==> src/rtl/pwm_multi_core_if.sv <==
// Register-side bundle of the multi-channel PWM core.
// Optional PWM_DEADTIME_EN adds the complementary outputs.
interface pwm_multi_core_if #(
  parameter int CH    = 4,
  parameter int WIDTH = 16
);
  logic                en;
  logic                cnt_en;
  logic                out_en;
  logic                center_mode;
  logic [WIDTH-1:0]    period;
  logic [CH*WIDTH-1:0] duty;
  logic [CH-1:0]       duty_sel;
  logic [CH*WIDTH-1:0] ext_dc;
  logic [CH-1:0]       ext_dc_valid;
  logic [CH-1:0]       o_pwm;
  logic                o_frame_end;
`ifdef PWM_DEADTIME_EN
  logic [CH-1:0]       o_pwm_n;
`endif

  modport master (
    output en,
    output cnt_en,
    output out_en,
    output center_mode,
    output period,
    output duty,
    output duty_sel,
    output ext_dc,
    output ext_dc_valid,
`ifdef PWM_DEADTIME_EN
    input  o_pwm_n,
`endif
    input  o_pwm,
    input  o_frame_end
  );

  modport slave (
    input  en,
    input  cnt_en,
    input  out_en,
    input  center_mode,
    input  period,
    input  duty,
    input  duty_sel,
    input  ext_dc,
    input  ext_dc_valid,
`ifdef PWM_DEADTIME_EN
    output o_pwm_n,
`endif
    output o_pwm,
    output o_frame_end
  );
endinterface

==> src/rtl/pwm_multi_core.sv <==
// N-channel PWM core: shared frame counter, shadowed period/mode/duty.
// Define PWM_DEADTIME_EN for complementary outputs with dead time.
module pwm_multi_core #(
  parameter int CH    = 4,
  parameter int WIDTH = 16
`ifdef PWM_DEADTIME_EN
  ,
  parameter int DEAD  = 2
`endif
) (
  input logic             clk,
  input logic             rst_n,
  pwm_multi_core_if.slave bus
);

  typedef logic [WIDTH-1:0] word_t;

  word_t          cnt_q, cnt_d;
  logic           dir_q, dir_d;
  word_t          per_q, per_d;
  logic           mode_q, mode_d;
  word_t          dact_q [CH];
  word_t          dact_d [CH];
  logic           fe_q;
  logic           fe;
  logic           ld;
  logic [CH-1:0]  cmp;

  // Last cycle of the current frame, from the live counter.
  always_comb begin
    fe = 1'b0;
    if (per_q == '0) begin
      fe = 1'b1;
    end else if (!mode_q) begin
      fe = (cnt_q == per_q);
    end else begin
      fe = (dir_q && cnt_q == word_t'(1)) ||
           (per_q == word_t'(1) && cnt_q == per_q);
    end
  end

  // Counter/direction sequencing for edge and center modes.
  always_comb begin
    cnt_d = cnt_q;
    dir_d = dir_q;
    if (fe) begin
      cnt_d = '0;
      dir_d = 1'b0;
    end else if (!mode_q) begin
      cnt_d = cnt_q + word_t'(1);
    end else if (dir_q) begin
      cnt_d = cnt_q - word_t'(1);
    end else if (cnt_q == per_q) begin
      cnt_d = cnt_q - word_t'(1);
      dir_d = 1'b1;
    end else begin
      cnt_d = cnt_q + word_t'(1);
    end
  end

  // Shadow sources; external duty wins only when selected and valid.
  always_comb begin
    per_d  = bus.period;
    mode_d = bus.center_mode;
    for (int n = 0; n < CH; n++) begin
      if (bus.duty_sel[n] && bus.ext_dc_valid[n])
        dact_d[n] = bus.ext_dc[n*WIDTH +: WIDTH];
      else
        dact_d[n] = bus.duty[n*WIDTH +: WIDTH];
    end
  end

  // Shadows follow inputs while idle, else only at a frame end.
  always_comb begin
    ld = !bus.en || (bus.cnt_en && fe);
  end

  // Per-channel compare against the active duty.
  always_comb begin
    cmp = '0;
    for (int n = 0; n < CH; n++)
      cmp[n] = (cnt_q < dact_q[n]);
  end

  // Counter, direction and frame-end pulse.
  always_ff @(posedge clk or negedge rst_n) begin
    if (!rst_n) begin
      cnt_q <= '0;
      dir_q <= 1'b0;
      fe_q  <= 1'b0;
    end else if (!bus.en) begin
      cnt_q <= '0;
      dir_q <= 1'b0;
      fe_q  <= 1'b0;
    end else if (bus.cnt_en) begin
      cnt_q <= cnt_d;
      dir_q <= dir_d;
      fe_q  <= fe;
    end else begin
      fe_q  <= 1'b0;
    end
  end

  // Active (shadowed) period, mode and duties.
  always_ff @(posedge clk or negedge rst_n) begin
    if (!rst_n) begin
      per_q  <= '0;
      mode_q <= 1'b0;
      for (int n = 0; n < CH; n++)
        dact_q[n] <= '0;
    end else if (ld) begin
      per_q  <= per_d;
      mode_q <= mode_d;
      for (int n = 0; n < CH; n++)
        dact_q[n] <= dact_d[n];
    end
  end

  assign bus.o_frame_end = fe_q;

`ifdef PWM_DEADTIME_EN
  localparam int RW = $clog2(DEAD + 1) + 1;

  logic [CH-1:0] lvl_q;
  logic [RW-1:0] run_q [CH];
  logic [CH-1:0] pa_q;
  logic [CH-1:0] pb_q;
  logic [CH-1:0] settled;

  // A level may drive a pin once it has been stable long enough.
  always_comb begin
    settled = '0;
    for (int n = 0; n < CH; n++)
      settled[n] = (DEAD == 0) ||
                   ((cmp[n] == lvl_q[n]) &&
                    (run_q[n] >= RW'(DEAD - 1)));
  end

  // Stability tracker and non-overlapping complementary pins.
  always_ff @(posedge clk or negedge rst_n) begin
    if (!rst_n) begin
      lvl_q <= '0;
      pa_q  <= '0;
      pb_q  <= '0;
      for (int n = 0; n < CH; n++)
        run_q[n] <= '0;
    end else if (!bus.en) begin
      lvl_q <= '0;
      pa_q  <= '0;
      pb_q  <= '0;
      for (int n = 0; n < CH; n++)
        run_q[n] <= '0;
    end else if (bus.cnt_en) begin
      for (int n = 0; n < CH; n++) begin
        if (cmp[n] != lvl_q[n]) begin
          lvl_q[n] <= cmp[n];
          run_q[n] <= '0;
        end else if (run_q[n] < RW'(DEAD)) begin
          run_q[n] <= run_q[n] + RW'(1);
        end
        pa_q[n] <= bus.out_en & cmp[n] & settled[n];
        pb_q[n] <= bus.out_en & ~cmp[n] & settled[n];
      end
    end
  end

  assign bus.o_pwm   = pa_q;
  assign bus.o_pwm_n = pb_q;
`else
  logic [CH-1:0] pwm_q;

  // Registered compare result, gated by the output enable.
  always_ff @(posedge clk or negedge rst_n) begin
    if (!rst_n) begin
      pwm_q <= '0;
    end else if (!bus.en) begin
      pwm_q <= '0;
    end else if (bus.cnt_en) begin
      pwm_q <= {CH{bus.out_en}} & cmp;
    end
  end

  assign bus.o_pwm = pwm_q;
`endif

endmodule

==> src/flat_wrapper.sv <==
// flat-port wrapper written by rule: the top's interface ports become plain ports
module pwm_multi_core_flat 
#(
  parameter int CH    = 4,
  parameter int WIDTH = 16

)
  (clk, rst_n, bus_en, bus_cnt_en, bus_out_en, bus_center_mode, bus_period, bus_duty, bus_duty_sel, bus_ext_dc, bus_ext_dc_valid, bus_o_pwm, bus_o_frame_end);
  pwm_multi_core_if #(.CH(CH), .WIDTH(WIDTH)) bus_i ();
  input logic clk;
  input logic rst_n;
  input wire logic [$bits(bus_i.en)-1:0] bus_en;
  input wire logic [$bits(bus_i.cnt_en)-1:0] bus_cnt_en;
  input wire logic [$bits(bus_i.out_en)-1:0] bus_out_en;
  input wire logic [$bits(bus_i.center_mode)-1:0] bus_center_mode;
  input wire logic [$bits(bus_i.period)-1:0] bus_period;
  input wire logic [$bits(bus_i.duty)-1:0] bus_duty;
  input wire logic [$bits(bus_i.duty_sel)-1:0] bus_duty_sel;
  input wire logic [$bits(bus_i.ext_dc)-1:0] bus_ext_dc;
  input wire logic [$bits(bus_i.ext_dc_valid)-1:0] bus_ext_dc_valid;
  output wire logic [$bits(bus_i.o_pwm)-1:0] bus_o_pwm;
  output wire logic [$bits(bus_i.o_frame_end)-1:0] bus_o_frame_end;
  assign bus_i.en = bus_en;
  assign bus_i.cnt_en = bus_cnt_en;
  assign bus_i.out_en = bus_out_en;
  assign bus_i.center_mode = bus_center_mode;
  assign bus_i.period = bus_period;
  assign bus_i.duty = bus_duty;
  assign bus_i.duty_sel = bus_duty_sel;
  assign bus_i.ext_dc = bus_ext_dc;
  assign bus_i.ext_dc_valid = bus_ext_dc_valid;
  assign bus_o_pwm = bus_i.o_pwm;
  assign bus_o_frame_end = bus_i.o_frame_end;
  pwm_multi_core #(.CH(CH), .WIDTH(WIDTH)) u_core (.clk(clk), .rst_n(rst_n), .bus(bus_i));
endmodule
==> config.mk <==
export PLATFORM = asap7
export DESIGN_NAME = pwm_multi_core_flat
export DESIGN_NICKNAME = d
export VERILOG_FILES = /design/src/rtl/pwm_multi_core_if.sv /design/src/rtl/pwm_multi_core.sv /design/src/flat_wrapper.sv
export SDC_FILE = /design/constraint.sdc
export NUM_CORES = 1
export LEC_CHECK = 0
export ABC_AREA = 1
export ABC_CLOCK_PERIOD_IN_PS = 360
export BUFFER_PORTS_ARGS = -buffer_cell BUFx3_ASAP7_75t_R
export CORE_MARGIN = 0.5
export CORE_UTILIZATION = 55
export CORNER = TC
export CTS_BUF_LIST = BUFx8_ASAP7_75t_R
export DETAILED_ROUTE_END_ITERATION = 8
export GPL_TIMING_DRIVEN = 0
export PLACE_DENSITY = 0.79
export SETUP_SLACK_MARGIN = 2.0
export SLEW_MARGIN = 20
export SYNTH_ARGS = -nofsm -noshare
export SYNTH_HDL_FRONTEND = slang
export SYNTH_SLANG_ARGS = --single-unit
==> constraint.sdc <==
# times in ps, capacitances in fF
create_clock -name clk -period 360 [get_ports clk]
set_input_delay 54 -clock clk [delete_from_list [all_inputs] [get_ports clk]]
set_output_delay 54 -clock clk [all_outputs]
set_load 10 [all_outputs]
==> asap7_excerpts/config.mk <==
# Excerpt of asap7/config.mk
# The design's config.mk overrides what is set with ?=.
export DONT_USE_CELLS          = *x1p*_ASAP7* *xp*_ASAP7*
export DONT_USE_CELLS          += SDF* ICG*
export IO_PLACER_H             ?= M4
export IO_PLACER_V             ?= M5
export PLACE_DENSITY ?= 0.60
export MIN_ROUTING_LAYER       ?= M2
export MIN_CLK_ROUTING_LAYER   ?= M4
export MAX_ROUTING_LAYER       ?= M7
==> asap7_excerpts/tech.lef <==
# Excerpt of asap7/lef/asap7_tech_1x_201209.lef
LAYER M1
  TYPE ROUTING ;
  DIRECTION VERTICAL ;
  PITCH 0.036 ;
  WIDTH 0.018 ;
END M1
LAYER M2
  TYPE ROUTING ;
  DIRECTION HORIZONTAL ;
  WIDTH 0.018 ;
  PITCH 0.045 0.036 ;
END M2
LAYER M3
  TYPE ROUTING ;
  DIRECTION VERTICAL ;
  PITCH 0.036 ;
  WIDTH 0.018 ;
END M3
LAYER M4
  TYPE ROUTING ;
  DIRECTION HORIZONTAL ;
  PITCH 0.048 ;
  WIDTH 0.024 ;
END M4
LAYER M5
  TYPE ROUTING ;
  DIRECTION VERTICAL ;
  PITCH 0.048 ;
  WIDTH 0.024 ;
END M5
LAYER M6
  TYPE ROUTING ;
  DIRECTION HORIZONTAL ;
  PITCH 0.064 ;
  WIDTH 0.032 ;
END M6
LAYER M7
  TYPE ROUTING ;
  DIRECTION VERTICAL ;
  PITCH 0.064 ;
  WIDTH 0.032 ;
  TYPE ROUTING ;
  DIRECTION VERTICAL ;
END M7
# Excerpt of asap7/lef/asap7sc7p5t_28_R_1x_220121a.lef
SITE asap7sc7p5t
  CLASS CORE ;
  SIZE 0.054 BY 0.270 ;
END asap7sc7p5t
==> asap7_excerpts/setRC.tcl <==
# Excerpt of asap7/setRC.tcl
# kohm/um and fF/um, for estimates until the routed wires are extracted.
set_layer_rc -layer M2 -resistance 4.62311E-02 -capacitance 1.84542E-01
set_layer_rc -layer M3 -resistance 3.63251E-02 -capacitance 1.53955E-01
set_layer_rc -layer M4 -resistance 2.03083E-02 -capacitance 1.89434E-01
set_layer_rc -layer M5 -resistance 1.93005E-02 -capacitance 1.71593E-01
set_layer_rc -layer M6 -resistance 1.18619E-02 -capacitance 1.76146E-01
set_layer_rc -layer M7 -resistance 1.25311E-02 -capacitance 1.47030E-01
set_wire_rc -signal -resistance 3.23151E-02 -capacitance 1.73323E-01
set_wire_rc -clock -resistance 5.13971E-02 -capacitance 1.44549E-01
==> asap7_excerpts/cells.lib <==
/* An excerpt, not the whole library; the values are those that the flow read. It holds, for a
   selection of cell families, the type with the most total area after synthesis (run 1). Some cells
   of the worst setup path after layout (run 1) are included. Some of that path's arcs have their
   delay table, with only the index points near the path's slews and loads. Where several tables fit
   an arc's edges, the slowest sets its delay; tables that set no delay on this path are left out.
   The other tables are samples, cut to their first index points. Units and nominal conditions, the
   same in each file, are given once. Everything else is left out. */
/* asap7/lib/NLDM/asap7sc7p5t_AO_RVT_TT_nldm_211120.lib.gz */
library (asap7sc7p5t_AO_RVT_TT_nldm_211120) {
  delay_model : table_lookup;
  capacitive_load_unit (1,ff);
  leakage_power_unit : "1pW";
  time_unit : "1ps";
  voltage_unit : "1V";
  nom_temperature : 25;
  nom_voltage : 0.7;
  operating_conditions (PVT_0P7V_25C) {
    process : 1;
    temperature : 25;
    voltage : 0.7;
  }
  lu_table_template (delay_template_7x7_x1) {
    variable_1 : input_net_transition;
    variable_2 : total_output_net_capacitance;
  }
  cell (AOI21x1_ASAP7_75t_R) {
    area : 0.11664;
    leakage_power () {
      value : 126.959;
    }
    pin (Y) {
      direction : output;
      function : "(!A1 * !B) + (!A2 * !B)";
      timing () {
        related_pin : "A1";
        timing_sense : negative_unate;
        timing_type : combinational;
        cell_rise (delay_template_7x7_x1) {
          index_1 ("10, 20");
          index_2 ("2.88, 5.76, 11.52");
          values ( \
            "19.7324, 31.0021, 53.3398", \
            "22.2574, 33.635, 56.0495" \
          );
        }
      }
    }
    pin (A1) {
      direction : input;
      capacitance : 1.11252;
      rise_capacitance : 1.09883;
      fall_capacitance : 1.11252;
    }
    pin (A2) {
      direction : input;
      capacitance : 0.963289;
      rise_capacitance : 0.963289;
      fall_capacitance : 0.962465;
    }
    pin (B) {
      direction : input;
      capacitance : 1.13437;
      rise_capacitance : 1.13437;
      fall_capacitance : 1.1324;
    }
  }
}
/* asap7/lib/NLDM/asap7sc7p5t_INVBUF_RVT_TT_nldm_220122.lib.gz */
library (asap7sc7p5t_INVBUF_RVT_TT_nldm_211120) {
  lu_table_template (delay_template_7x7_x1) {
    variable_1 : input_net_transition;
    variable_2 : total_output_net_capacitance;
  }
  cell (BUFx12f_ASAP7_75t_R) {
    area : 0.26244;
    pin (Y) {
      direction : output;
      function : "A";
      timing () {
        related_pin : "A";
        timing_sense : positive_unate;
        timing_type : combinational;
        cell_rise (delay_template_7x7_x1) {
          index_1 ("5, 10, 20");
          index_2 ("5.76, 11.52");
          values ( \
            "15.1862, 17.7752", \
            "16.961, 19.547", \
            "20.194, 22.7676" \
          );
        }
      }
    }
    pin (A) {
      direction : input;
      capacitance : 2.34288;
      rise_capacitance : 2.34288;
      fall_capacitance : 2.34141;
    }
  }
}
/* asap7/lib/NLDM/asap7sc7p5t_OA_RVT_TT_nldm_211120.lib.gz */
library (asap7sc7p5t_OA_RVT_TT_nldm_211120) {
  power_lut_template (power_template_7x7_x1) {
    variable_1 : input_transition_time;
    variable_2 : total_output_net_capacitance;
  }
  cell (OAI21x1_ASAP7_75t_R) {
    area : 0.11664;
    leakage_power () {
      value : 140.085;
    }
    pin (Y) {
      direction : output;
      function : "(!A1 * !A2) + (!B)";
      internal_power () {
        related_pin : "B";
        when : "(!A1 * A2)";
        rise_power (power_template_7x7_x1) {
          index_1 ("5, 10, 20");
          index_2 ("0.72, 1.44");
          values ( \
            "0.340016, 0.343668", \
            "0.330112, 0.336726", \
            "0.325808, 0.327741" \
          );
        }
      }
    }
    pin (A1) {
      direction : input;
      capacitance : 1.1124;
      rise_capacitance : 1.1124;
      fall_capacitance : 1.09705;
    }
    pin (A2) {
      direction : input;
      capacitance : 0.952497;
      rise_capacitance : 0.952497;
      fall_capacitance : 0.952422;
    }
    pin (B) {
      direction : input;
      capacitance : 1.25069;
      rise_capacitance : 1.24855;
      fall_capacitance : 1.25069;
    }
  }
}
/* asap7/lib/NLDM/asap7sc7p5t_SEQ_RVT_TT_nldm_220123.lib */
library (asap7sc7p5t_SEQ_RVT_TT_nldm_220123) {
  power_lut_template (passive_power_template_7x1) {
    variable_1 : input_transition_time;
  }
  cell (DFFASRHQNx1_ASAP7_75t_R) {
    area : 0.37908;
    leakage_power () {
      value : 288.555;
    }
    pin (QN) {
      direction : output;
      function : "IQN";
    }
    pin (CLK) {
      direction : input;
      capacitance : 0.462899;
      rise_capacitance : 0.462899;
      fall_capacitance : 0.461096;
      internal_power () {
        when : "(!D * !RESETN * !SETN * !QN)";
        rise_power (passive_power_template_7x1) {
          index_1 ("5, 10, 20");
          values ( \
            "0.267014, 0.264108, 0.259228" \
          );
        }
      }
    }
    pin (D) {
      direction : input;
      capacitance : 0.561679;
      rise_capacitance : 0.561679;
      fall_capacitance : 0.558755;
    }
    pin (RESETN) {
      direction : input;
      capacitance : 0.73979;
      rise_capacitance : 0.73979;
      fall_capacitance : 0.737324;
    }
    pin (SETN) {
      direction : input;
      capacitance : 1.07945;
      rise_capacitance : 1.07724;
      fall_capacitance : 1.07945;
    }
    ff (IQN,IQNN) {
      clear : "!SETN";
      clocked_on : "CLK";
      next_state : "!D";
      preset : "!RESETN";
    }
  }
}
/* asap7/lib/NLDM/asap7sc7p5t_SIMPLE_RVT_TT_nldm_211120.lib.gz */
library (asap7sc7p5t_SIMPLE_RVT_TT_nldm_211120) {
  lu_table_template (delay_template_7x7_x1) {
    variable_1 : input_net_transition;
    variable_2 : total_output_net_capacitance;
  }
  cell (AND3x1_ASAP7_75t_R) {
    area : 0.08748;
    leakage_power () {
      value : 100.76;
    }
    pin (Y) {
      direction : output;
      function : "(A * B * C)";
    }
    pin (A) {
      direction : input;
      capacitance : 0.589755;
      rise_capacitance : 0.589102;
      fall_capacitance : 0.589755;
    }
    pin (B) {
      direction : input;
      capacitance : 0.553015;
      rise_capacitance : 0.553015;
      fall_capacitance : 0.541101;
    }
    pin (C) {
      direction : input;
      capacitance : 0.55229;
      rise_capacitance : 0.55229;
      fall_capacitance : 0.539277;
    }
  }
  cell (NAND2x1_ASAP7_75t_R) {
    area : 0.08748;
    leakage_power () {
      value : 91.2355;
    }
    pin (Y) {
      direction : output;
      function : "(!A) + (!B)";
    }
    pin (A) {
      direction : input;
      capacitance : 0.990183;
      rise_capacitance : 0.990183;
      fall_capacitance : 0.953971;
    }
    pin (B) {
      direction : input;
      capacitance : 0.990331;
      rise_capacitance : 0.988843;
      fall_capacitance : 0.990331;
    }
  }
  cell (NOR2x1_ASAP7_75t_R) {
    area : 0.08748;
    pin (Y) {
      direction : output;
      function : "(!A * !B)";
      timing () {
        related_pin : "A";
        timing_sense : negative_unate;
        timing_type : combinational;
        cell_fall (delay_template_7x7_x1) {
          index_1 ("5, 10, 20");
          index_2 ("0.72, 1.44, 2.88");
          values ( \
            "8.83461, 11.2902, 16.0554", \
            "10.4794, 12.9493, 17.715", \
            "13.661, 16.4268, 21.2972" \
          );
        }
      }
    }
    pin (A) {
      direction : input;
      capacitance : 1.00136;
      rise_capacitance : 0.963743;
      fall_capacitance : 1.00136;
    }
    pin (B) {
      direction : input;
      capacitance : 1.01718;
      rise_capacitance : 1.01718;
      fall_capacitance : 1.01471;
    }
  }
  cell (XOR2x2_ASAP7_75t_R) {
    area : 0.16038;
    pin (Y) {
      direction : output;
      function : "(A * !B) + (!A * B)";
      timing () {
        related_pin : "B";
        timing_sense : negative_unate;
        timing_type : combinational;
        when : "A";
        cell_rise (delay_template_7x7_x1) {
          index_1 ("20, 40, 80");
          index_2 ("1.44, 2.88");
          values ( \
            "37.7394, 41.5295", \
            "43.6157, 47.4716", \
            "52.0016, 55.7896" \
          );
        }
      }
    }
    pin (A) {
      direction : input;
      capacitance : 0.920837;
      rise_capacitance : 0.839147;
      fall_capacitance : 0.920837;
    }
    pin (B) {
      direction : input;
      capacitance : 0.972031;
      rise_capacitance : 0.972031;
      fall_capacitance : 0.964337;
    }
  }
}
# --- The excerpt's cells in the synthesized netlist (run 1) ---
synth_cells_by_type:
  columns: ["cell", "count", "total_area_um2"]
  rows:
  - ["DFFASRHQNx1", 103, 39.045]
  - ["OAI21x1", 105, 12.247]
  - ["NAND2x1", 126, 11.022]
  - ["AOI21x1", 83, 9.681]
  - ["AND3x1", 90, 7.873]
  - ["NOR2x1", 70, 6.124]
  - ["XOR2x2", 18, 2.887]
  - ["BUFx12f", 7, 1.837]
  - ["other types (28)", 356, 33.170]
  - ["all cells", 958, 123.886]

# --- Worst setup path after layout (run 1), arc by arc ---
# With extracted wires. A load is pins plus wire; the timer also models wire resistance, so a delay can differ from the table's value at that load.
layout_path_start:
  path_type: "reg-to-reg"
  launch_clock_arrival_ps: 55.3
layout_path_arcs:
  columns: ["cell", "arc", "edge_in_out", "input_wire_delay_ps", "input_transition_ps", "fanout", "load_cap_fF", "arc_delay_ps"]
  rows:
  - ["DFFASRHQNx1", "CLK->QN", "rise->fall", 0.0, 19.0, 3, 4.36, 78.5]
  - ["XOR2x2", "B->Y", "fall->rise", 0.7, 50.3, 1, 0.98, 44.6]
  - ["NOR2x1", "A->Y", "rise->fall", 0.0, 11.2, 1, 1.15, 12.4]
  - ["NAND2x1", "B->Y", "fall->rise", 0.1, 13.9, 1, 1.05, 12.9]
  - ["NOR2x1", "B->Y", "rise->fall", 0.1, 16.9, 2, 3.39, 20.2]
  - ["NAND2x2", "A->Y", "fall->rise", 0.6, 30.0, 3, 3.21, 22.6]
  - ["OAI21x1", "A2->Y", "rise->fall", 0.3, 24.8, 2, 1.83, 15.5]
  - ["AOI21x1", "A1->Y", "fall->rise", 0.1, 19.4, 5, 4.76, 29.2]
  - ["BUFx10", "A->Y", "rise->rise", 0.8, 51.0, 6, 11.45, 35.8]
  - ["BUFx6f", "A->Y", "rise->rise", 1.8, 19.6, 1, 2.53, 19.2]
  - ["BUFx12f", "A->Y", "rise->rise", 0.2, 8.3, 5, 11.07, 18.0]
  - ["NOR2x2", "B->Y", "rise->fall", 2.0, 15.5, 1, 2.03, 11.7]
  - ["NOR2x2", "A->Y", "fall->rise", 0.2, 12.5, 1, 0.83, 10.2]
layout_capture:
  t_arrival_ps: 392.9
  required_time_ps: 398.9
  slack_ps: 5.9

==> results of run 1 <==
[logic make-up (layout without fill, tap and decap cells)]
family                   after synthesis  in the layout  synth area share, %
XOR/XNOR                              51             51                 6.72
AO/OA/AOI/OAI                        246            246                 23.0
other                                  1            103               0.0353
AND/OR/NAND/NOR                      377            377                 28.4
flip-flops                           103            103                 31.5
adder cells (fa/ha/maj)               11             11                 1.17
buffers and inverters                169            365                 9.23
[path summary, 6_finish.rpt]
path | startpoint | cells after the start | endpoint | slack [ps]
setup / recovery | u_core.cnt_q[10] | 12 | u_core.per_q[7] | 6
hold / removal | rst_n | 1 | u_core.dact_q[39] | 4
setup reg to reg | u_core.cnt_q[10] | 12 | u_core.per_q[7] | 6
hold reg to reg | u_core.dir_q | 1 | u_core.dir_q | 68
max in group asynchronous | rst_n | 2 | u_core.per_q[13] | 265
min in group clk | bus_center_mode | 3 | u_core.mode_q | 14
[power by group through the flow]
| stage | logic (µW) | clock network, µW | registers [µW] |
|---|---|---|---|
| after floorplan | 273 | 0 | 320 |
| after global placement | 345 | 0 | 323 |
| after detailed placement | 348 | 0 | 324 |
| after CTS | 349 | 227 | 317 |
| after global routing | 372 | 238 | 319 |
| final | 356 | 227 | 317 |
[Yosys cell counts]
library cell,number,share of area (%)
INVx1,107,3.8
OR4x1,4,0.33
XOR2x1,10,1.4
OR2x2,2,0.14
AOI21x1,83,7.8
AND3x1,90,6.4
NAND2x1,126,8.9
MAJx2,11,1.2
XOR2x2,18,2.3
OA21x2,11,0.91
OA211x2,4,0.38
INVx2,1,0.047
NOR3x1,4,0.52
NAND3x1,5,0.65
DFFASRHQNx1,103,32
OR3x1,10,0.71
TIEHIx1,1,0.035
AND5x1,1,0.094
BUFx12f,7,1.5
NAND2x2,2,0.24
XNOR2x2,23,3.0
OAI21x1,105,9.9
AND4x1,8,0.66
AND2x2,35,2.5
BUFx2,31,1.8
OAI22x1,4,0.47
AO22x1,10,1.1
NOR2x2,20,2.4
BUFx3,9,0.64
NOR2x1,70,4.9
BUFx10,1,0.16
BUFx4f,10,0.94
AOI22x1,8,0.94
AO221x1,1,0.12
AO21x1,20,1.4
BUFx6f,3,0.35
[layout make-up]
class                   count  area, µm²  area share (%)
multi-input cells         685       73.6            48.8
well taps                 110       3.21            2.13
clock buffers              11       1.92            1.28
clock inverters             4      0.277           0.184
flip-flops and latches    103       39.0            25.9
plain buffers              60       6.63            4.40
repair buffers            182       16.8            11.2
inverters                 108       4.78            3.17
tie cells                 103       4.51            2.99
[stage by stage]
step	util (%)	TNS, ps	total power [µW]	instances
floorplan	-	0	592	1060
global placement	65.3	-409	668	1324
detailed placement	65.3	-455	672	1324
CTS	66.4	0	894	1340
global route	67.9	-5.81	929	1366
finish	67.9	0	900	1366
[worst register-to-register path, delay by kind of cell (launching register included)]
kind / cells / stage delay, ps
XOR/XNOR: 1 / 45
flip-flops: 1 / 78
buffers and inverters: 3 / 76
AND/OR/NAND/NOR: 6 / 93
AO/OA/AOI/OAI: 2 / 45
[timing repair]
item                                    4_1_cts  5_1_grt
hold buffers                                  0        0
endpoints found under the hold margin         0        0
resized for setup                             4       15
gates cloned                                  0        2
setup buffers                                 1       23
endpoints found under the setup margin       74       77
pin swaps                                     1        6
[state kept, by name, indices dropped and copies added, names as in the netlist]
register                cells
u_core.dir_q                1
u_core.per_q               16
u_core.mode_q               1
u_core.dact_q              64
u_core.bus.o_frame_end      1
u_core.bus.o_pwm            4
u_core.cnt_q               16
[per-layer routing]
| layer | track usage, % | vias up | routed length [µm] |
|---|---|---|---|
| M7 | 0 | - | 0 |
| M6 | 0 | 0 | 0 |
| M5 | 2.93 | 2 | 73 |
| M4 | 2.89 | 117 | 342 |
| M3 | 27.7 | 695 | 1410 |
| M2 | 30.6 | 5097 | 949 |
| M1 | - | 3597 | - |
==> impl_metrics.env, run 1 <==
export IMPL_status="finished, final reports clean"
export IMPL_path_class="reg -> reg"
export IMPL_critical_path_slowest_cell="DFFASRHQNx1"
export IMPL_final_hold_viol_count=0
export IMPL_switchingPower_uw=338
export IMPL_dr_total_vias=9508
export IMPL_cts_buffers=9
export IMPL_areaGrowthSynthToFinish_pct=21.7
export IMPL_core_um2=222
export IMPL_cp_slowest_stage_delay_ps=78
export IMPL_drt_iter0_drc=113
export IMPL_port_buffers=154
export IMPL_ys_ff_latch=103
export IMPL_die_x_um=16.0
export IMPL_p_per_area_mw_per_mm2=5970
export IMPL_cts_tree="done"
export IMPL_total_leakage_power_uw=0.119
export IMPL_syn_area_per_cell_um2=0.129
export IMPL_final_common_cell="BUFx3"
export IMPL_placed_area_um2=145
export IMPL_drt_wl_total_mm=2.78
export IMPL_drcViolationCount=0
export IMPL_pre_cts_ws_ps=-12.3
export IMPL_dp_hpwl_mm=2.04
export IMPL_nFillCells=1249
export IMPL_tightestPinTransition_ps=109
export IMPL_die_height_um=16.0
export IMPL_hp_class="in -> async"
export IMPL_cp_cell_sequence="XOR2x2 > NOR2x1 > NAND2x1 > NOR2x1 > NAND2x2 > OAI21x1 > AOI21x1 > BUFx10 > BUFx6f > BUFx12f > NOR2x2 > NOR2x2"
export IMPL_critPathBufInv=3
export IMPL_fin_crit_ps=354
export IMPL_p_clk_share_pct=25.2
export IMPL_clock_path_buffers=2
export IMPL_start_util_pct=55.8
export IMPL_end_kind="flip-flop"
export IMPL_p_int_uw=562
export IMPL_htree_levels=3
export IMPL_worstPathRequired_ps=399
export IMPL_yosysWarnings=1
export IMPL_ioPinCount=163
export IMPL_pwr_share_comb_pct=39.6
export IMPL_cp_arrival_ps=393
export IMPL_path_clk_slew_ps=20
export IMPL_slew_headroom_pct=66.0
export IMPL_ys_types=36
export IMPL_start_kind="flip-flop"
export IMPL_nNetsFinal=1410
export IMPL_sw_frac_of_total_pct=37.6
export IMPL_max_cap_violations=0
export IMPL_vias_per_cell=6.96
export IMPL_netlist_area_um2=124
export IMPL_crit_fanout=6
export IMPL_grt_pass1_wl_mm=4.33
export IMPL_rsz0062_at_grt="yes"
export IMPL_ir_drop_v=0.00230
export IMPL_drive_gt1_share_pct=30.9
export IMPL_n_antenna_cell=0
export IMPL_wl_per_cell_um=2.03
export IMPL_syn_inst=958
export IMPL_dr_pass1_iters=4
export IMPL_place_congestion=0.577
export IMPL_skew_ps=4.18
export IMPL_fin_crit_sh_pct=98.4
export IMPL_critical_path_top_delay_family="simple AND/OR/NAND/NOR gates"
export IMPL_rows=55
export IMPL_clkLatencyLatePin_ps=57
export IMPL_clock_sinks=103
export IMPL_whs_ps=3.52
export IMPL_grt_pass1_vias=9146
export IMPL_clockRootBuffer="BUFx8"
export IMPL_drv_slew=0
export IMPL_yosysSeqAreaShare_pct=31.5
export IMPL_final_cell_mix="BUFx3, NAND2x1, INVx1, OAI21x1"
export IMPL_fmax_mhz=2820
export IMPL_grt_max_degree=104
export IMPL_grtUsageTotal_pct=13.2
export IMPL_final_area_um2=151
export IMPL_grt_ovfl_total=0
export IMPL_seqPwrFrac_pct=35.2
export IMPL_ant_nets=0
export IMPL_layout_setup_ws_ps=5.92
export IMPL_dieArea_um2=256
export IMPL_finalSetupViolations=0
Power figures use the tool's default switching activity.
==> inputs of run 2 (changes only) <==
--- a/config.mk
+++ b/config.mk
@@ -6,7 +6,7 @@
 export NUM_CORES = 1
 export LEC_CHECK = 0
 export ABC_AREA = 1
-export ABC_CLOCK_PERIOD_IN_PS = 360
+export ABC_CLOCK_PERIOD_IN_PS = 350
 export BUFFER_PORTS_ARGS = -buffer_cell BUFx3_ASAP7_75t_R
 export CORE_MARGIN = 0.5
 export CORE_UTILIZATION = 55
==> constraint.sdc (replaced) <==
# times in ps, capacitances in fF
create_clock -name clk -period 350 [get_ports clk]
set_input_delay 52.5 -clock clk [delete_from_list [all_inputs] [get_ports clk]]
set_output_delay 52.5 -clock clk [all_outputs]
set_load 10 [all_outputs]
==> impl_metrics.env, run 2 (synthesis results as in run 1) <==
export IMPL_status="finished, final reports clean"
export IMPL_dieArea_um2=256
export IMPL_grt_pass1_vias=9235
export IMPL_start_util_pct=55.8
export IMPL_fin_crit_sh_pct=99.0
export IMPL_total_leakage_power_uw=0.124
export IMPL_cp_slowest_stage_delay_ps=61
export IMPL_cp_arrival_ps=384
export IMPL_drive_gt1_share_pct=32.3
export IMPL_final_cell_mix="BUFx3, NAND2x1, INVx1, OAI21x1"
export IMPL_port_buffers=154
export IMPL_path_clk_slew_ps=20
export IMPL_ioPinCount=163
export IMPL_top_regs="u_core.dact_q (64), u_core.cnt_q (16), u_core.per_q (16)"
export IMPL_tightestPinTransition_ps=108
export IMPL_dr_total_vias=9615
export IMPL_ir_drop_v=0.00232
export IMPL_m2_length_um=940
export IMPL_final_hold_viol_count=0
export IMPL_ant_nets=0
export IMPL_die_height_um=16.0
export IMPL_fin_cells=1377
export IMPL_wl_m3_mm=1.44
export IMPL_largest_register_ffs=64
export IMPL_path_class="reg -> reg"
export IMPL_slew_headroom_pct=66.1
export IMPL_die_x_um=16.0
export IMPL_grt_pass1_wl_mm=4.38
export IMPL_cts_hold_buf=0
export IMPL_final_area_um2=153
export IMPL_drv_slew=0
export IMPL_routed_wl_m4_um=345
export IMPL_top_register="u_core.dact_q"
export IMPL_end_kind="flip-flop"
export IMPL_max_cap_violations=0
export IMPL_drcViolationCount=0
export IMPL_grt_max_degree=104
export IMPL_critical_path_slowest_cell="DFFASRHQNx1"
export IMPL_drt_iter0_drc=122
export IMPL_clkLatencyLatePin_ps=57
export IMPL_wl_per_cell_um=2.04
export IMPL_htree_levels=3
export IMPL_crit_fanout=10
export IMPL_fmax_mhz=2890
export IMPL_hp_class="in -> async"
export IMPL_cts_tree="done"
export IMPL_grt_ovfl_total=0
export IMPL_rsz0062_at_grt="yes"
export IMPL_final_common_cell="BUFx3"
export IMPL_rows=55
export IMPL_cp_cell_sequence="BUFx6f > XOR2x1 > NOR2x1 > NAND2x1 > NOR2x2 > NAND2x2 > OAI21x1 > AOI21x1 > BUFx3 > BUFx12f > BUFx12f > NAND2x1 > OAI21x1"
export IMPL_dr_pass1_iters=4
export IMPL_fin_crit_ps=346
export IMPL_core_um2=222
export IMPL_grtUsageTotal_pct=13.3
export IMPL_cts_buffers=9
export IMPL_place_congestion=0.577
export IMPL_clock_sinks=103
export IMPL_clock_path_buffers=2
export IMPL_worstPathRequired_ps=388
export IMPL_nNetsFinal=1421
export IMPL_nFillCells=1221
export IMPL_start_kind="flip-flop"
export IMPL_clockRootBuffer="BUFx8"
export IMPL_drt_wl_total_mm=2.81
export IMPL_areaGrowthSynthToFinish_pct=23.6
export IMPL_vias_per_cell=6.98
export IMPL_finalSetupViolations=0
export IMPL_n_antenna_cell=0
export IMPL_p_per_area_mw_per_mm2=6080
export IMPL_placed_area_um2=145
export IMPL_dp_hpwl_mm=2.04
export IMPL_placed_cells=1324
export IMPL_skew_ps=3.94
==> run 2: routing by layer <==
| metal | track usage (%) | vias up | share of wire [%] |
|---|---|---|---|
| M1 | - | 3619 | - |
| M2 | 31.0 | 5171 | 33 |
| M3 | 28.1 | 699 | 51 |
| M4 | 2.63 | 124 | 12 |
| M5 | 3.09 | 2 | 2.8 |
| M6 | 0 | 0 | 0.036 |
| M7 | 0 | - | 0 |
==> run 2: layout make-up <==
cell class | count | area (µm²) | area share, %
multi-input combinational | 685 | 74.2 | 48.4
sequential | 103 | 39.0 | 25.5
timing repair buffer | 193 | 18.1 | 11.8
buffer | 60 | 7.09 | 4.63
inverter | 108 | 4.80 | 3.13
tie | 103 | 4.51 | 2.94
tap | 110 | 3.21 | 2.09
clock buffer | 11 | 1.92 | 1.26
clock inverter | 4 | 0.277 | 0.181
==> run 2: path summary, 6_finish.rpt <==
kind                            startpoint                end  slack [ps]  cells past startpoint
setup / recovery           u_core.cnt_q[0]  u_core.dact_q[50]           4                     13
hold reg to reg               u_core.dir_q       u_core.dir_q          69                      1
setup reg to reg           u_core.cnt_q[0]  u_core.dact_q[50]           4                     13
max in group asynchronous            rst_n   u_core.per_q[10]         258                      2
min in group clk           bus_center_mode      u_core.mode_q          12                      3
hold / removal                       rst_n  u_core.dact_q[39]           3                      1
==> run 2: power breakdown <==
group / internal [µW] / switching (µW) / total [µW]
combinational: 172 / 201 / 373
sequential: 299 / 27.4 / 326
clock: 111 / 122 / 233
total: 582 / 350 / 932
==> run 2: repair_timing <==
item | in CTS | in global routing
resized for setup | 21 | 28
endpoints found under the setup margin | 88 | 87
gates cloned | 3 | 2
setup buffers | 11 | 21
pin swaps | 7 | 6
==> run 2: worst max-delay path, delay by kind of cell, from the launching register on <==
kind            cells  cell delay (ps)
xor+xnor            1               25
buf+inv             4              100
compound gates      3               53
flops               1               61
simple gates        5               83
==> run 2: stage by stage <==
stage                     power [µW]  hold slack, ps  worst slack, ps  TNS [ps]  util [%]
after floorplan                  609            31.3             24.6         0         -
final                            932            2.64             3.65         0      69.0
after global placement           687            67.2            -20.9     -1153      65.3
after global routing             961            3.11            -3.41     -63.4      69.0
after detailed placement         691            67.2            -22.3     -1222      65.3
after CTS                        923            10.6             2.34         0      67.1
==> inputs of run 3 (changes only) <==
--- a/config.mk
+++ b/config.mk
@@ -8,13 +8,14 @@
 export ABC_AREA = 1
 export ABC_CLOCK_PERIOD_IN_PS = 350
 export BUFFER_PORTS_ARGS = -buffer_cell BUFx3_ASAP7_75t_R
+export CELL_PAD_IN_SITES_DETAIL_PLACEMENT = 1
+export CELL_PAD_IN_SITES_GLOBAL_PLACEMENT = 2
 export CORE_MARGIN = 0.5
-export CORE_UTILIZATION = 55
+export CORE_UTILIZATION = 38
 export CORNER = TC
 export CTS_BUF_LIST = BUFx8_ASAP7_75t_R
 export DETAILED_ROUTE_END_ITERATION = 8
-export GPL_TIMING_DRIVEN = 0
-export PLACE_DENSITY = 0.79
+export PLACE_DENSITY_LB_ADDON = 0.1
 export SETUP_SLACK_MARGIN = 2.0
 export SLEW_MARGIN = 20
 export SYNTH_ARGS = -nofsm -noshare
==> impl_metrics.env, run 3 (synthesis results as in run 1) <==
export IMPL_final_cell_mix="BUFx3, NAND2x1, INVx1, OAI21x1"
export IMPL_rows=66
export IMPL_grt_ovfl_total=0
export IMPL_cp_arrival_ps=382
export IMPL_grt_m2_usage_pct=22.5
export IMPL_tightestPinTransition_ps=169
export IMPL_drv_slew=0
export IMPL_dr_pass1_iters=3
export IMPL_htree_levels=3
export IMPL_drcViolationCount=0
export IMPL_gr_usage_m4_pct=1.90
export IMPL_placed_cells=1347
export IMPL_rr_endpoint="u_core.dact_q[41]"
export IMPL_final_common_cell="BUFx3"
export IMPL_seqPwrFrac_pct=35.0
export IMPL_nFillCells=2171
export IMPL_utilization_pct=46.6
export IMPL_worstPathRequired_ps=389
export IMPL_n_antenna_cell=0
export IMPL_final_area_um2=149
export IMPL_reg2reg_depth=11
export IMPL_grt_use_m3_pct=21.9
export IMPL_areaGrowthSynthToFinish_pct=20.6
export IMPL_largest_register_ffs=64
export IMPL_core_um2=320
export IMPL_cts_hold_buf=0
export IMPL_finalSetupViolations=0
export IMPL_fin_setup_tns_ps=0
export IMPL_ant_nets=0
export IMPL_fin_cells=1372
export IMPL_drive_gt1_share_pct=29.8
export IMPL_skew_ps=5.85
export IMPL_vias_per_cell=6.68
export IMPL_grtUsageTotal_pct=10.0
export IMPL_regArea_um2=39.0
export IMPL_fin_crit_ps=343
export IMPL_clkLatencyLatePin_ps=59
export IMPL_die_x_um=19.1
export IMPL_crit_fanout=14
export IMPL_final_hold_viol_count=0
export IMPL_clock_sinks=103
export IMPL_top_regs="u_core.dact_q (64), u_core.cnt_q (16), u_core.per_q (16)"
export IMPL_dieArea_um2=363
export IMPL_rsz0062_at_grt="yes"
export IMPL_dr_total_vias=9164
export IMPL_die_height_um=19.1
export IMPL_rr_startpoint="u_core.cnt_q[2]"
export IMPL_ir_drop_v=0.00238
export IMPL_wl_per_cell_um=2.16
export IMPL_slew_headroom_pct=47.1
export IMPL_start_util_pct=38.7
export IMPL_r2r_setup_slack_ps=7
export IMPL_ioPinCount=163
export IMPL_fin_crit_sh_pct=98.0
export IMPL_p_int_uw=578
export IMPL_dp_hpwl_mm=2.26
export IMPL_nNetsFinal=1394
export IMPL_top_register="u_core.dact_q"
export IMPL_clockRootBuffer="BUFx8"
export IMPL_path_class="reg -> reg"
export IMPL_start_kind="flip-flop"
export IMPL_clock_path_buffers=2
export IMPL_multi_input_area_um2=73.6
export IMPL_port_buffers=162
export IMPL_p_per_area_mw_per_mm2=6260
export IMPL_place_congestion=0.555
export IMPL_placed_area_um2=145
export IMPL_drt_iter0_drc=131
export IMPL_switchingPower_uw=357
export IMPL_pwr_share_comb_pct=39.4
export IMPL_hp_class="in -> async"
export IMPL_grt_max_degree=68
export IMPL_total_leakage_power_uw=0.116
export IMPL_path_clk_slew_ps=23
export IMPL_status="finished, final reports clean"
export IMPL_grt_pass1_vias=9093
export IMPL_max_cap_violations=0
export IMPL_grt_busiest_layer="M2"
export IMPL_cts_buffers=9
export IMPL_sw_frac_of_total_pct=38.2
export IMPL_grt_pass1_wl_mm=4.59
export IMPL_end_kind="flip-flop"
export IMPL_drt_wl_total_mm=2.97
export IMPL_cts_tree="done"
export IMPL_p_clk_share_pct=25.6
export IMPL_fmax_mhz=2920
==> run 3: cell count changes in the layout (fill, tap and decap cells not counted), sizes merged <==
| cell | change |
|---|---|
| BUF | -28 |
| CKINVDC | +1 |
==> run 3: worst max-delay path, stage by stage (launching register included) <==
cell	delay, ps
DFFASRHQNx1	73
XOR2x2	41
NOR2x1	12
NAND2x1	17
NOR2x2	19
NAND2x2	17
OAI21x1	15
AOI21x1	32
BUFx6f	35
BUFx6f	32
NAND2x1	15
OAI21x1	10
==> run 3: layout make-up <==
cell class,count,share of cell area [%]
repair buffers,226,14.2
flip-flops and latches,103,26.1
tie cells,103,3.02
clock buffers,10,1.17
clock inverters,5,0.478
well taps,132,2.58
inverters,108,3.17
multi-input cells,685,49.3
==> run 3: power groups by stage <==
stage / logic (µW) / registers, µW / clock network (µW)
2_1_floorplan: 281 / 329 / 0
3_3_place_gp: 361 / 335 / 0
3_5_place_dp: 363 / 335 / 0
4_1_cts: 364 / 328 / 245
5_1_grt: 387 / 330 / 254
6_report: 368 / 328 / 239
==> run 3: how the worst max path moves through the flow <==
| stage | startpoint | end | slack (ps) | cells after the start |
|---|---|---|---|---|
| finish | u_core.cnt_q[2] | u_core.dact_q[41] | 7 | 11 |
| global route | u_core.cnt_q[2] | u_core.dact_q[41] | -6 | 11 |
| CTS | u_core.cnt_q[2] | u_core.cnt_q[12] | 9 | 9 |
| detailed placement | u_core.cnt_q[2] | u_core.dact_q[27] | 6 | 11 |
| global placement | u_core.cnt_q[0] | u_core.per_q[0] | 10 | 10 |
| floorplan | u_core.cnt_q[4] | u_core.dact_q[6] | 25 | 11 |
==> run 3: layer usage <==
metal,wire (µm),part of all wire (%)
M3,1560,53
M4,168,5.7
M2,1160,39
M7,0,0
M5,75,2.5
M6,0,0
==> run 3: metrics by stage <==
step | setup slack (ps) | hold WS, ps | total power, µW
floorplan | 24.6 | 31.3 | 609
global route | -6.20 | 5.02 | 971
detailed placement | 5.81 | 73.1 | 698
finish | 7.12 | 0.940 | 935
CTS | 8.96 | 7.97 | 937
global placement | 9.78 | 73.1 | 696
==> run 3: what timing repair did <==
| action | 4_1_cts | 5_1_grt |
|---|---|---|
| setup buffers | 0 | 8 |
| gates resized for setup | 0 | 9 |
| endpoints found under the hold margin | 0 | 0 |
| setup endpoints to repair | 0 | 52 |
